**config.mk**
```make
export PLATFORM = ihp-sg13g2
export DESIGN_NAME = regbank_arbiter_2ch
export DESIGN_NICKNAME = d
export VERILOG_FILES = /design/src/rtl/regbank_arbiter_2ch.sv
export SDC_FILE = /design/constraint.sdc
export NUM_CORES = 1
export LEC_CHECK = 0
export BUFFER_PORTS_ARGS = -buffer_cell sg13g2_buf_2
export CAP_MARGIN = 20
export CORE_UTILIZATION = 49
export CTS_CLUSTER_DIAMETER = 40
export DETAILED_ROUTE_END_ITERATION = 16
export GPL_ROUTABILITY_DRIVEN = 0
export GPL_TIMING_DRIVEN = 0
export PLACE_DENSITY = 0.82
export RECOVER_POWER = 100
export SLEW_MARGIN = 15
export SYNTH_ARGS = -nofsm -noshare
export SYNTH_HDL_FRONTEND = slang
export SYNTH_SLANG_ARGS = --single-unit
```
**constraint.sdc**
```tcl
create_clock -name clk -period 1.4 [get_ports clk]
set_input_delay 0.14 -clock clk [delete_from_list [all_inputs] [get_ports clk]]
set_output_delay 0.14 -clock clk [all_outputs]
set_load 0.05 [all_outputs]
```
**src/rtl/regbank_arbiter_2ch.sv**
```systemverilog
// Two-client round-robin arbiter and sequencer for the 16x8 register bank.
// Every output is a register. A grant in IDLE drives the bank strobe in the next cycle.
// Reads pass through WAIT so the bank's registered Data_out can be captured.
module regbank_arbiter_2ch #(
   parameter int unsigned DATA_W = 8,
   parameter int unsigned ADDR_W = 4
) (
   input  logic              clk,
   input  logic              reset,
   input  logic              req0,
   input  logic              we0,
   input  logic [ADDR_W-1:0] addr0,
   input  logic [DATA_W-1:0] wdata0,
   output logic              ack0,
   output logic [DATA_W-1:0] rdata0,
   input  logic              req1,
   input  logic              we1,
   input  logic [ADDR_W-1:0] addr1,
   input  logic [DATA_W-1:0] wdata1,
   output logic              ack1,
   output logic [DATA_W-1:0] rdata1,
   output logic              bank_rd,
   output logic              bank_wr,
   output logic [ADDR_W-1:0] bank_addr,
   output logic [DATA_W-1:0] bank_din,
   input  logic [DATA_W-1:0] bank_dout,
   output logic              busy
);

   localparam logic [1:0] IDLE  = 2'd0;
   localparam logic [1:0] ISSUE = 2'd1;
   localparam logic [1:0] WAIT  = 2'd2;
   localparam logic [1:0] RESP  = 2'd3;

   logic [1:0] state_q, state_d;
   logic       last_q;   // client granted most recently
   logic       cur_q;    // client owning the current transaction
   logic       we_q;     // latched op of the current transaction
   logic       any_req;
   logic       win;
   logic       win_we;

   // Round-robin pick: a tie goes to the client that was not granted last
   always_comb begin
      any_req = req0 | req1;
      win     = req1 & (~req0 | ~last_q);
      win_we  = win ? we1 : we0;
   end

   // Next-state decode
   always_comb begin
      state_d = state_q;
      unique case (state_q)
         IDLE:    if (any_req) state_d = ISSUE;
         ISSUE:   state_d = we_q ? RESP : WAIT;
         WAIT:    state_d = RESP;
         RESP:    state_d = IDLE;
         default: state_d = IDLE;
      endcase
   end

   // State, latched request fields and all registered outputs
   always_ff @(posedge clk or posedge reset) begin
      if (reset) begin
         state_q   <= IDLE;
         last_q    <= 1'b1;
         cur_q     <= 1'b0;
         we_q      <= 1'b0;
         ack0      <= 1'b0;
         ack1      <= 1'b0;
         rdata0    <= '0;
         rdata1    <= '0;
         bank_rd   <= 1'b0;
         bank_wr   <= 1'b0;
         bank_addr <= '0;
         bank_din  <= '0;
         busy      <= 1'b0;
      end else begin
         state_q <= state_d;
         busy    <= (state_d != IDLE);
         // Strobes and acks are single-cycle pulses
         ack0    <= 1'b0;
         ack1    <= 1'b0;
         bank_rd <= 1'b0;
         bank_wr <= 1'b0;
         unique case (state_q)
            IDLE: begin
               if (any_req) begin
                  cur_q     <= win;
                  last_q    <= win;
                  we_q      <= win_we;
                  bank_addr <= win ? addr1 : addr0;
                  if (win_we) bank_din <= win ? wdata1 : wdata0;
                  bank_wr   <= win_we;
                  bank_rd   <= ~win_we;
               end
            end
            ISSUE: begin
               if (we_q) begin
                  ack0 <= ~cur_q;
                  ack1 <= cur_q;
               end
            end
            WAIT: begin
               // Bank registered Data_out at the end of ISSUE; it is stable now
               if (cur_q) rdata1 <= bank_dout;
               else       rdata0 <= bank_dout;
               ack0 <= ~cur_q;
               ack1 <= cur_q;
            end
            RESP: begin
            end
            default: begin
            end
         endcase
      end
   end

endmodule

```
Word level (Yosys, flattened, before mapping)
Index checks and enable logic that the tools add are counted. W data, S select, Z words.

Eq/ne operators: 3. Mux-type cells: 14. Bitwise logic cells: 7. Reductions and logical operators: 6.

Operator list (number): $mux W1 (8); $mux W8 (1); $pmux W2 S4 (1); $reduce_and A2 Y1 (3); $eq A2 B2 Y1 const B (2); $mux W4 (1); $not A1 Y1 (4); $pmux W1 S2 (2); $reduce_and A3 Y1 (1); $eq A2 B1 Y1 const B (1); $logic_not A2 Y1 (1); $mux W2 (1); $or A1 B1 Y1 (2); $reduce_bool A2 Y1 (1); $and A1 B1 Y1 (1).

Register bits after elaboration: 38. Logic and storage cells: 43.

Longest topological paths before layout
Gate-level depths: netlist (run 1).

Depth in word-level cells: 7. Gate-level depth with buffers: 6.

Least setup slack after synthesis (run 1)
Ideal clock, no wire load.

Path type: register -> register. Start point: reg state_q[1]. End point: reg rdata0[0]. Library setup time: 123 ps. Data arrival time: 736 ps. Data required time: 1277 ps. Path slack: 540 ps. Cell stages (with the launch flop): 5. Clock period less this slack: 860 ps. Path through: dfrbpq_1 -> nor2b_2 -> nor2b_1 -> buf_2 -> mux2_1.

Word-level cells in the longest chain between the ends: 2.

RTL lines: from (decl) (RTL line 35) `logic [1:0] state_q, state_d;`; from (signal assigned) (RTL line 79) `state_q <= state_d;`; $eq A2 B2 Y1 (RTL line 86) `unique case (state_q)`; $reduce_and A2 Y1 (no line); to (signal assigned) (RTL line 107) `else rdata0 <= bank_dout;`; to (decl) (RTL line 15) `output logic [DATA_W-1:0] rdata0,`.

No other way between the ends. A chain may end at the register's enable or synchronous reset.

Worst setup path in the final report (run 1)
Start point: reg state_q[1]. End point: reg bank_din[0].

Word-level cells in the longest chain between the ends: 2.

RTL lines: $logic_not A2 Y1 (RTL line 86); $reduce_and A3 Y1 (no line); to (signal assigned) (RTL line 93) `if (win_we) bank_din <= win ? wdata1 : wdata0;`; to (decl) (RTL line 25) `output logic [DATA_W-1:0] bank_din,`.

No other way between the ends.

==> results of run 1 <==
## sequential cells by signal, indices dropped and copies added (netlist names), 2 cells and up
name and count:
rdata0 8, bank_din 8, bank_addr 4, state_q 2
rdata1 8
## through the flow
stage / area [um^2] / util [%] / cells
floorplan: 3030 / - / 128
global placement: 3670 / 62.0 / 198
detailed placement: 3720 / 62.9 / 206
CTS: 3860 / 65.3 / 217
global route: 3740 / 63.3 / 217
finish: 3740 / 63.3 / 217
## Yosys cell counts
master / instances / area [um^2]
dfrbpq_1: 38 / 1860
mux2_1: 27 / 490
inv_1: 17 / 92.5
a221oi_1: 8 / 116
nor3_1: 6 / 54.4
nor2b_1: 4 / 36.3
nand2_1: 3 / 21.8
nor2_1: 3 / 21.8
a21oi_1: 2 / 18.1
and2_1: 2 / 18.1
and4_1: 2 / 29.0
buf_16: 2 / 90.7
buf_2: 2 / 18.1
buf_8: 2 / 47.2
nand2_2: 2 / 21.8
nand2b_1: 2 / 18.1
nor3_2: 2 / 32.7
nor2_2: 1 / 10.9
nor2b_2: 1 / 12.7
o21ai_1: 1 / 9.07
or2_1: 1 / 9.07
## final cells by class
| class | instances | area share (%) |
|---|---|---|
| sequential | 38 | 49.7 |
| multi-input combinational | 67 | 24.1 |
| timing repair buffer | 78 | 16.9 |
| clock buffer | 9 | 3.49 |
| buffer | 6 | 3.05 |
| inverter | 17 | 2.47 |
| clock inverter | 2 | 0.291 |
## per-layer routing
metal	vias up	track usage, %
Metal1	651	-
Metal2	593	19.6
Metal3	20	9.33
Metal4	0	0
Metal5	-	0
## cell families after synthesis
logic type / Yosys count / synth area share (%)
AO/OA/AOI/OAI: 11 / 4.73
buffers and inverters: 23 / 8.20
flip-flops: 38 / 61.4
multiplexers: 27 / 16.2
AND/OR/NAND/NOR: 29 / 9.46
## critical path, stage by stage, from the launching register on
cell and delay (ns):
dfrbpq_1 0.21, nor2_2 0.12, and4_1 0.21, buf_8 0.09, buf_1 0.10, buf_1 0.18, nor3_2 0.08, a221oi_1 0.11
## power by group through the flow
stage	combinational (mW)	clock, mW	sequential, mW
4_1_cts	1.86	0.480	2.36
3_3_place_gp	1.80	0	2.35
2_1_floorplan	0.607	0	3.06
5_1_grt	1.81	0.529	2.39
6_report	1.71	0.471	2.34
3_5_place_dp	1.84	0	2.37
## final timing paths
| check | to | cells after the start |
|---|---|---|
| setup / recovery | bank_din[0] | 7 |
| hold / removal | bank_din[3] | 3 |
| setup reg to reg | bank_din[0] | 7 |
| hold reg to reg | ack0 | 1 |
| max in group asynchronous | state_q[1] | 4 |
| min in group asynchronous | rdata1[4] | 3 |
==> impl_metrics.env, run 1 <==
export IMPL_status="finished clean"
export IMPL_postCtsResizedCells=0
export IMPL_synth_fp_nets=166
export IMPL_ctsHoldBuffers=0
export IMPL_crit_type="reg2reg"
export IMPL_slew_violations=0
export IMPL_wirelength_um=6100
export IMPL_fmax_mhz=808
export IMPL_synthesis_area_um2=3030
export IMPL_wl_per_cell_um=28.1
export IMPL_clock_latency_ns=0.22
export IMPL_regArea_um2=1860
export IMPL_port_buffers=70
export IMPL_cp_startpoint="state_q[1]"
export IMPL_pwr_share_comb_pct=37.8
export IMPL_worst_slack_ns=0.163
export IMPL_hold_ws_ns=0.102
export IMPL_rsz0062_at_grt="false"
export IMPL_gr_total_overflow=0
export IMPL_grt_pass1_wl_um=9380
export IMPL_synth_area_per_cell_um2=23.7
export IMPL_drtPass1Iterations=4
export IMPL_grt_pass1_vias=1354
export IMPL_layout_common_cells="buf_1 (44), dfrbpq_1 (38), buf_2 (37)"
export IMPL_seq_area_frac_synth_pct=61.4
export IMPL_top_layer_used="Metal4"
export IMPL_vias_per_cell=5.82
export IMPL_p_leak_nw=158
export IMPL_cts_tree="built"
export IMPL_drtIter0Drc=87
export IMPL_final_antenna_net_count=0
export IMPL_num_vias=1264
export IMPL_fp_dieW_um=114
export IMPL_setup_tns_ns=0
export IMPL_multiInputGateArea_um2=902
export IMPL_clkPwrFrac_pct=10.4
export IMPL_min_from="wdata0[3]"
export IMPL_yosys_warnings=1
export IMPL_tightest_slew_ns=0.321
export IMPL_die_y_um=114
export IMPL_drive_gt1_share_pct=23.5
export IMPL_metal4_wirelength_um=75
export IMPL_dr_wl_metal3_um=2390
export IMPL_clkTransAtPathRegs_ns=0.04
export IMPL_taps=0
export IMPL_nFillCells=307
export IMPL_n_antenna_cell=0
export IMPL_postCtsSetupBuffers=0
export IMPL_cts_made_buffers=9
export IMPL_swShare_pct=33.7
export IMPL_hp_class="in2reg"
export IMPL_internal_power_mw=2.99
export IMPL_p_seq_share_pct=51.8
export IMPL_fin_skew_ns=0.00747
export IMPL_start_util_pct=51.2
export IMPL_cp_data_required_time_ns=1.47
export IMPL_final_common_cell="buf_1"
export IMPL_cts_root_buf="buf_4"
export IMPL_pre_cts_slack_ns=0.252
export IMPL_end_kind="flop"
export IMPL_grt_usage_pct=6.91
export IMPL_h_tree_depth=3
export IMPL_r2r_slack_ns=0.16
export IMPL_cellPowerDensity_nw_per_um2=1210
export IMPL_synth_cell_type_count=21
export IMPL_cp_start_kind="flop"
export IMPL_max_cap_violations=0
export IMPL_dpl_hpwl_um=4820
export IMPL_cts_buffer_depth=2
export IMPL_r2r_start="state_q[1]"
export IMPL_drt_metal2_wl_um=3630
export IMPL_min_period_over_period_pct=88.4
export IMPL_rows=20
export IMPL_drc=0
export IMPL_arrival_ns=1.31
export IMPL_drv_fanout=0
export IMPL_p_sw_mw=1.52
export IMPL_die_area_um2=12900
export IMPL_hold_viol=0
export IMPL_period_needed_ns=1.24
export IMPL_max_slew_margin_pct=87.2
export IMPL_ir_drop_mv=4.88
export IMPL_setup_violations=0
export IMPL_syn_inst=128
export IMPL_cts_sinks=38
export IMPL_crit_fanout=8
export IMPL_finalPower_mw=4.52
export IMPL_grt_antenna_before_repair=0
export IMPL_io_pins=71
export IMPL_core_um2=5910
export IMPL_ys_seq_elements=38
export IMPL_nets=255
export IMPL_grt_start_max_net_pins=9
export IMPL_areaGrowthSynthToFinish_pct=23.6
Power figures use the tool's default switching activity.
==> run 2: changes to the inputs <==
Settings changed: ABC_AREA set to 1, PLACE_DENSITY 0.82 to not set, PLACE_DENSITY_LB_ADDON set to 0.1.
==> run 2 against run 1 <==
Wire length is 1.7% higher. Final cell count is 30% higher. Combinational power is 8% lower. Core utilization is 1.7 points higher. Clock-buffer cell count stayed put. Sequential power is 2% lower. Synthesized area is 0.60% higher. Largest cell class unchanged. Highest routed layer unchanged.
==> impl_metrics.env, run 2 <==
export IMPL_cts_tree="built"
export IMPL_clkTransAtPathRegs_ns=0.04
export IMPL_cts_sinks=38
export IMPL_drc=0
export IMPL_synth_most_common_cell="nand2_1"
export IMPL_gr_total_overflow=0
export IMPL_crit_type="reg2reg"
export IMPL_period_needed_ns=1.23
export IMPL_cts_made_buffers=9
export IMPL_min_period_over_period_pct=87.9
export IMPL_io_pins=71
export IMPL_status="finished clean"
export IMPL_cp_data_required_time_ns=1.51
export IMPL_max_cap_violations=0
export IMPL_synthFlopType="dfrbpq_1"
export IMPL_hold_ws_ns=0.108
export IMPL_pre_cts_slack_ns=0.175
export IMPL_fp_dieW_um=114
export IMPL_nets=321
export IMPL_port_buffers=70
export IMPL_synth_area_per_cell_um2=16.4
export IMPL_reg_top3="bank_din (8), rdata0 (8), rdata1 (8)"
export IMPL_drv_fanout=0
export IMPL_min_from="bank_dout[4]"
export IMPL_ys_seq_elements=38
export IMPL_cts_buffer_depth=2
export IMPL_postCtsSetupBuffers=0
export IMPL_nFillCells=335
export IMPL_wirelength_um=6200
export IMPL_cellPowerDensity_nw_per_um2=1130
export IMPL_clock_latency_ns=0.22
export IMPL_die_y_um=114
export IMPL_cp_top_family="buffers and inverters"
export IMPL_crit_fanout=8
export IMPL_grt_pass1_vias=1571
export IMPL_max_slew_margin_pct=90.4
export IMPL_start_util_pct=51.5
export IMPL_taps=0
export IMPL_slew_violations=0
export IMPL_cp_startpoint="last_q"
export IMPL_grt_antenna_before_repair=0
export IMPL_syn_inst=186
export IMPL_grt_pass1_wl_um=9730
export IMPL_drtPass1Iterations=4
export IMPL_hp_class="in2reg"
export IMPL_hold_viol=0
export IMPL_dpl_hpwl_um=5080
export IMPL_vias_per_cell=5.13
export IMPL_setup_violations=0
export IMPL_arrival_ns=1.34
export IMPL_h_tree_depth=3
export IMPL_core_um2=5910
export IMPL_cp_start_kind="flop"
export IMPL_end_kind="flop"
export IMPL_cts_root_buf="buf_4"
export IMPL_areaGrowthSynthToFinish_pct=26.2
export IMPL_grt_start_max_net_pins=9
export IMPL_die_area_um2=13000
export IMPL_ir_drop_mv=4.98
export IMPL_seq_area_frac_synth_pct=61.1
export IMPL_drive_gt1_share_pct=18.0
export IMPL_synth_common_cells="nand2_1 (58), dfrbpq_1 (38), o21ai_1 (28), inv_1 (19), nand3_1 (18)"
export IMPL_layout_common_cells="nand2_1 (61), buf_1 (53), buf_2 (38), dfrbpq_1 (38), o21ai_1 (28)"
export IMPL_synth_fp_nets=224
export IMPL_yosys_warnings=1
export IMPL_crit_chain="inv_1 -> nand2_2 -> buf_1 -> nand2_2 -> buf_1 -> buf_1 -> nand2_1 -> nand2_1 -> nand3_1 -> nand2_1"
export IMPL_final_common_cell="nand2_1"
export IMPL_postCtsResizedCells=0
export IMPL_grt_usage_pct=7.21
export IMPL_fin_skew_ns=0.00320
export IMPL_ctsHoldBuffers=0
export IMPL_synth_cell_type_count=13
export IMPL_yosys_area_top_type="dfrbpq_1"
export IMPL_yosys_top_cells_area="dfrbpq_1 (61%), nand2_1 (14%), o21ai_1 (8.3%)"
export IMPL_final_antenna_net_count=0
export IMPL_critical_path_max_stage_delay_ns=0.18
export IMPL_n_antenna_cell=0
export IMPL_worst_slack_ns=0.169
export IMPL_num_vias=1453
export IMPL_rsz0062_at_grt="false"
export IMPL_tightest_slew_ns=0.241
export IMPL_fmax_mhz=812
export IMPL_synthesis_area_um2=3050
export IMPL_drtIter0Drc=36
export IMPL_path_buf_inv=4
export IMPL_slowest_stage="buf_1"
export IMPL_setup_tns_ns=0
export IMPL_rows=20
export IMPL_r2r_start="last_q"
export IMPL_wl_per_cell_um=21.9
export IMPL_synth_top_cell_area_share_pct=61.1
export IMPL_p_leak_nw=143
==> run 2: cell types whose count changed in the layout (fill, tap and decap cells not counted), moves of 7 or more <==
cell      change
nand2_1      +56
mux2_1       -27
o21ai_1      +27
nand3_1      +18
buf_1         +9
a221oi_1      -8
nor2_1        +7
nor3_1        -7
==> run 2: per-stage QoR <==
stage,std cells,total power [mW],utilization (%),instance area (um^2)
after global placement,256,3.96,62.3,3680
after floorplan,186,3.47,-,3050
after global routing,283,4.57,65.1,3850
after CTS,283,4.50,66.6,3940
after detailed placement,272,4.02,64.2,3800
final,283,4.33,65.1,3850
==> run 2: kinds of logic (layout without fill, tap and decap cells) <==
| logic type | Yosys count | after routing | synth area share [%] |
|---|---|---|---|
| AO/OA/AOI/OAI | 30 | 30 | 8.93 |
| flip-flops | 38 | 38 | 61.1 |
| buffers and inverters | 25 | 122 | 5.83 |
| AND/OR/NAND/NOR | 93 | 93 | 24.2 |
==> run 2: final timing paths <==
check	to	slack [ns]	depth (start not counted)
max in group asynchronous	bank_din[2]	0.64	5
hold / removal	rdata1[4]	0.11	3
min in group asynchronous	rdata0[6]	0.39	4
hold reg to reg	ack0	0.27	1
setup reg to reg	bank_din[7]	0.17	10
setup / recovery	bank_din[7]	0.17	10
==> run 2: routing by layer <==
layer | track usage (%) | vias to the layer above | wire, um
Metal1 | - | 819 | -
Metal2 | 16.9 | 626 | 3200
Metal3 | 12.4 | 8 | 2950
Metal4 | 0 | 0 | 48
Metal5 | 0 | - | 0
==> run 2: area by class of cell <==
| class | count | area (um^2) | area share (%) |
|---|---|---|---|
| plain buffers | 6 | 52.6 | 1.37 |
| clock buffers | 9 | 131 | 3.39 |
| clock inverters | 2 | 10.9 | 0.283 |
| inverters | 19 | 103 | 2.69 |
| multi-input cells | 123 | 998 | 25.9 |
| flip-flops and latches | 38 | 1860 | 48.4 |
| repair buffers | 86 | 691 | 18.0 |
==> run 2: where the power goes <==
part           total, mW  internal, mW  switching [mW]
Clock              0.477         0.239           0.237
Combinational       1.57         0.379            1.19
Sequential          2.29          2.16           0.130
Total               4.33          2.78            1.56
==> run 2: tightest hold or removal path: stages <==
cell     delay (ns)
buf_2          0.06
inv_1          0.04
o21ai_1        0.06
==> run 3: changes to the inputs <==
==> constraint.sdc (replaced) <==
create_clock -name clk -period 1.4 [get_ports clk]
set_input_delay 0 -clock clk [delete_from_list [all_inputs] [get_ports clk]]
set_output_delay 0 -clock clk [all_outputs]
set_load 0.05 [all_outputs]
==> run 3 against run 2 <==
Clock skew about the same. Worst hold slack worse by 0.088 ns. Clock power up 0.8%. Worst setup slack lost 0.0061 ns. Total power increased by 0.73%. Combinational power is essentially flat. Critical path depth stayed put. Sequential power is essentially flat. Wire length is 6.1% higher.
==> impl_metrics.env, run 3 (synthesized netlist as in run 2, its figures left out) <==
export IMPL_min_from="addr1[1]"
export IMPL_cp_start_kind="flop"
export IMPL_drt_metal2_wl_um=3490
export IMPL_cp_data_required_time_ns=1.51
export IMPL_fin_skew_ns=0.00330
export IMPL_hold_viol=0
export IMPL_ir_drop_mv=8.31
export IMPL_hp_class="in2reg"
export IMPL_crit_fanout=8
export IMPL_cts_made_buffers=9
export IMPL_setup_tns_ns=0
export IMPL_io_pins=71
export IMPL_crit_chain="inv_1 -> nand2_2 -> buf_1 -> nand2_2 -> buf_1 -> buf_1 -> nand2_1 -> nand2_1 -> nand3_1 -> nand2_1"
export IMPL_cp_startpoint="last_q"
export IMPL_metal4_wirelength_um=53
export IMPL_cts_sinks=38
export IMPL_hold_ws_ns=0.0197
export IMPL_crit_path_end="bank_din[7]"
export IMPL_max_slew_margin_pct=90.0
export IMPL_cts_root_buf="buf_4"
export IMPL_final_antenna_net_count=0
export IMPL_max_cap_violations=0
export IMPL_fmax_mhz=808
export IMPL_swShare_pct=35.9
export IMPL_cts_tree="built"
export IMPL_final_area_um2=4080
export IMPL_rows=20
export IMPL_drv_fanout=0
export IMPL_clkTransAtPathRegs_ns=0.04
export IMPL_final_common_cell="nand2_1"
export IMPL_regArea_um2=1860
export IMPL_grt_pass1_wl_um=10200
export IMPL_drive_gt1_share_pct=17.2
export IMPL_num_vias=1529
export IMPL_cp_top_family="buffers and inverters"
export IMPL_reg_top3="bank_din (8), rdata0 (8), rdata1 (8)"
export IMPL_nFillCells=309
export IMPL_tightest_slew_ns=0.250
export IMPL_status="finished clean"
export IMPL_drtIter0Drc=77
export IMPL_start_util_pct=51.5
export IMPL_h_tree_depth=3
export IMPL_cp_depth=10
export IMPL_r2r_slack_ns=0.16
export IMPL_grt_antenna_before_repair=0
export IMPL_die_area_um2=13000
export IMPL_vias_per_cell=5.15
export IMPL_drtPass1Iterations=4
export IMPL_wl_per_cell_um=22.1
export IMPL_areaGrowthSynthToFinish_pct=33.8
export IMPL_internal_power_mw=2.80
export IMPL_critical_path_max_stage_delay_ns=0.18
export IMPL_period_needed_ns=1.24
export IMPL_layout_common_cells="nand2_1 (61), buf_1 (53), buf_2 (38), dfrbpq_1 (38), o21ai_1 (28)"
export IMPL_slowest_stage="buf_1"
export IMPL_drc=0
export IMPL_die_y_um=114
export IMPL_min_period_over_period_pct=88.4
export IMPL_path_buf_inv=4
export IMPL_p_seq_share_pct=52.4
export IMPL_nets=335
export IMPL_multiInputGateArea_um2=998
export IMPL_end_kind="flop"
export IMPL_postCtsResizedCells=0
export IMPL_timing_rr_end="bank_din[7]"
export IMPL_rsz0062_at_grt="false"
export IMPL_slew_violations=0
export IMPL_clock_latency_ns=0.22
export IMPL_taps=0
export IMPL_n_antenna_cell=0
export IMPL_port_buffers=70
export IMPL_grt_pass1_vias=1622
export IMPL_fp_dieW_um=114
export IMPL_dpl_cell_count=272
export IMPL_arrival_ns=1.34
export IMPL_worstRegToRegCells=10
export IMPL_r2r_start="last_q"
export IMPL_dpl_hpwl_um=5080
export IMPL_cts_buffer_depth=2
export IMPL_grt_start_max_net_pins=9
export IMPL_dr_wl_metal3_um=3020
export IMPL_final_cells=297
export IMPL_p_sw_mw=1.57
export IMPL_clkPwrFrac_pct=11.0
export IMPL_crit_type="reg2reg"
export IMPL_cellPowerDensity_nw_per_um2=1070
export IMPL_gr_total_overflow=0
export IMPL_pwr_share_comb_pct=36.6
export IMPL_setup_violations=0
export IMPL_p_leak_nw=136
export IMPL_wirelength_um=6580
export IMPL_finalPower_mw=4.36
export IMPL_place_area_um2=3800
export IMPL_core_um2=5910
export IMPL_grt_usage_pct=7.52
[run 3: changes by cell type in the layout (fill, tap and decap cells not counted)]
cell,before,now
dlygate4sd3_1,0,14
[run 3: layout make-up]
class / instances / share of cell area [%]
Timing Repair Buffer: 100 / 22.6
Inverter: 19 / 2.54
Clock inverter: 2 / 0.267
Sequential cell: 38 / 45.7
Multi-Input combinational cell: 123 / 24.5
Buffer: 6 / 1.29
Clock buffer: 9 / 3.20
[run 3: metrics by stage]
stage          util (%)  setup slack (ns)
2_1_floorplan         -             0.531
5_1_grt            68.9            0.0283
3_5_place_dp       64.2             0.193
4_1_cts            70.2             0.179
6_report           68.9             0.163
3_3_place_gp       62.3             0.238
[run 3: power groups by stage]
stage / Clock, mW / Combinational [mW] / Sequential [mW]
after global routing: 0.534 / 1.73 / 2.33
after CTS: 0.490 / 1.73 / 2.30
after global placement: 0 / 1.65 / 2.31
final: 0.481 / 1.60 / 2.29
after detailed placement: 0 / 1.70 / 2.32
after floorplan: 0 / 0.489 / 2.98
[run 3: worst min path at each step]
stage          depth (start not counted)           end  slack (ns)
6_report                               3  bank_addr[1]        0.02
5_1_grt                                3  bank_addr[1]       0.009
4_1_cts                                3  bank_addr[1]       0.002
3_5_place_dp                           3     rdata1[4]        0.20
3_3_place_gp                           3     rdata0[4]        0.20
2_1_floorplan                          2     rdata0[0]        0.12
[run 3: worst register-to-register path, stage delays in order, from the launching register on]
cell	delay (ns)
dfrbpq_1	0.17
inv_1	0.07
nand2_2	0.09
buf_1	0.16
nand2_2	0.09
buf_1	0.10
buf_1	0.18
nand2_1	0.09
nand2_1	0.06
nand3_1	0.08
nand2_1	0.04
[run 3: per-layer routing]
metal | share of wire (%) | GRT usage [%]
Metal2 | 53 | 18.2
Metal3 | 46 | 12.5
Metal4 | 0.81 | 0
Metal5 | 0.11 | 0
[run 3: timing repair]
| action | 4_1_cts | 5_1_grt |
|---|---|---|
| hold endpoints to repair | 20 | 1 |
| hold buffers | 13 | 1 |
| setup buffers | 0 | 0 |
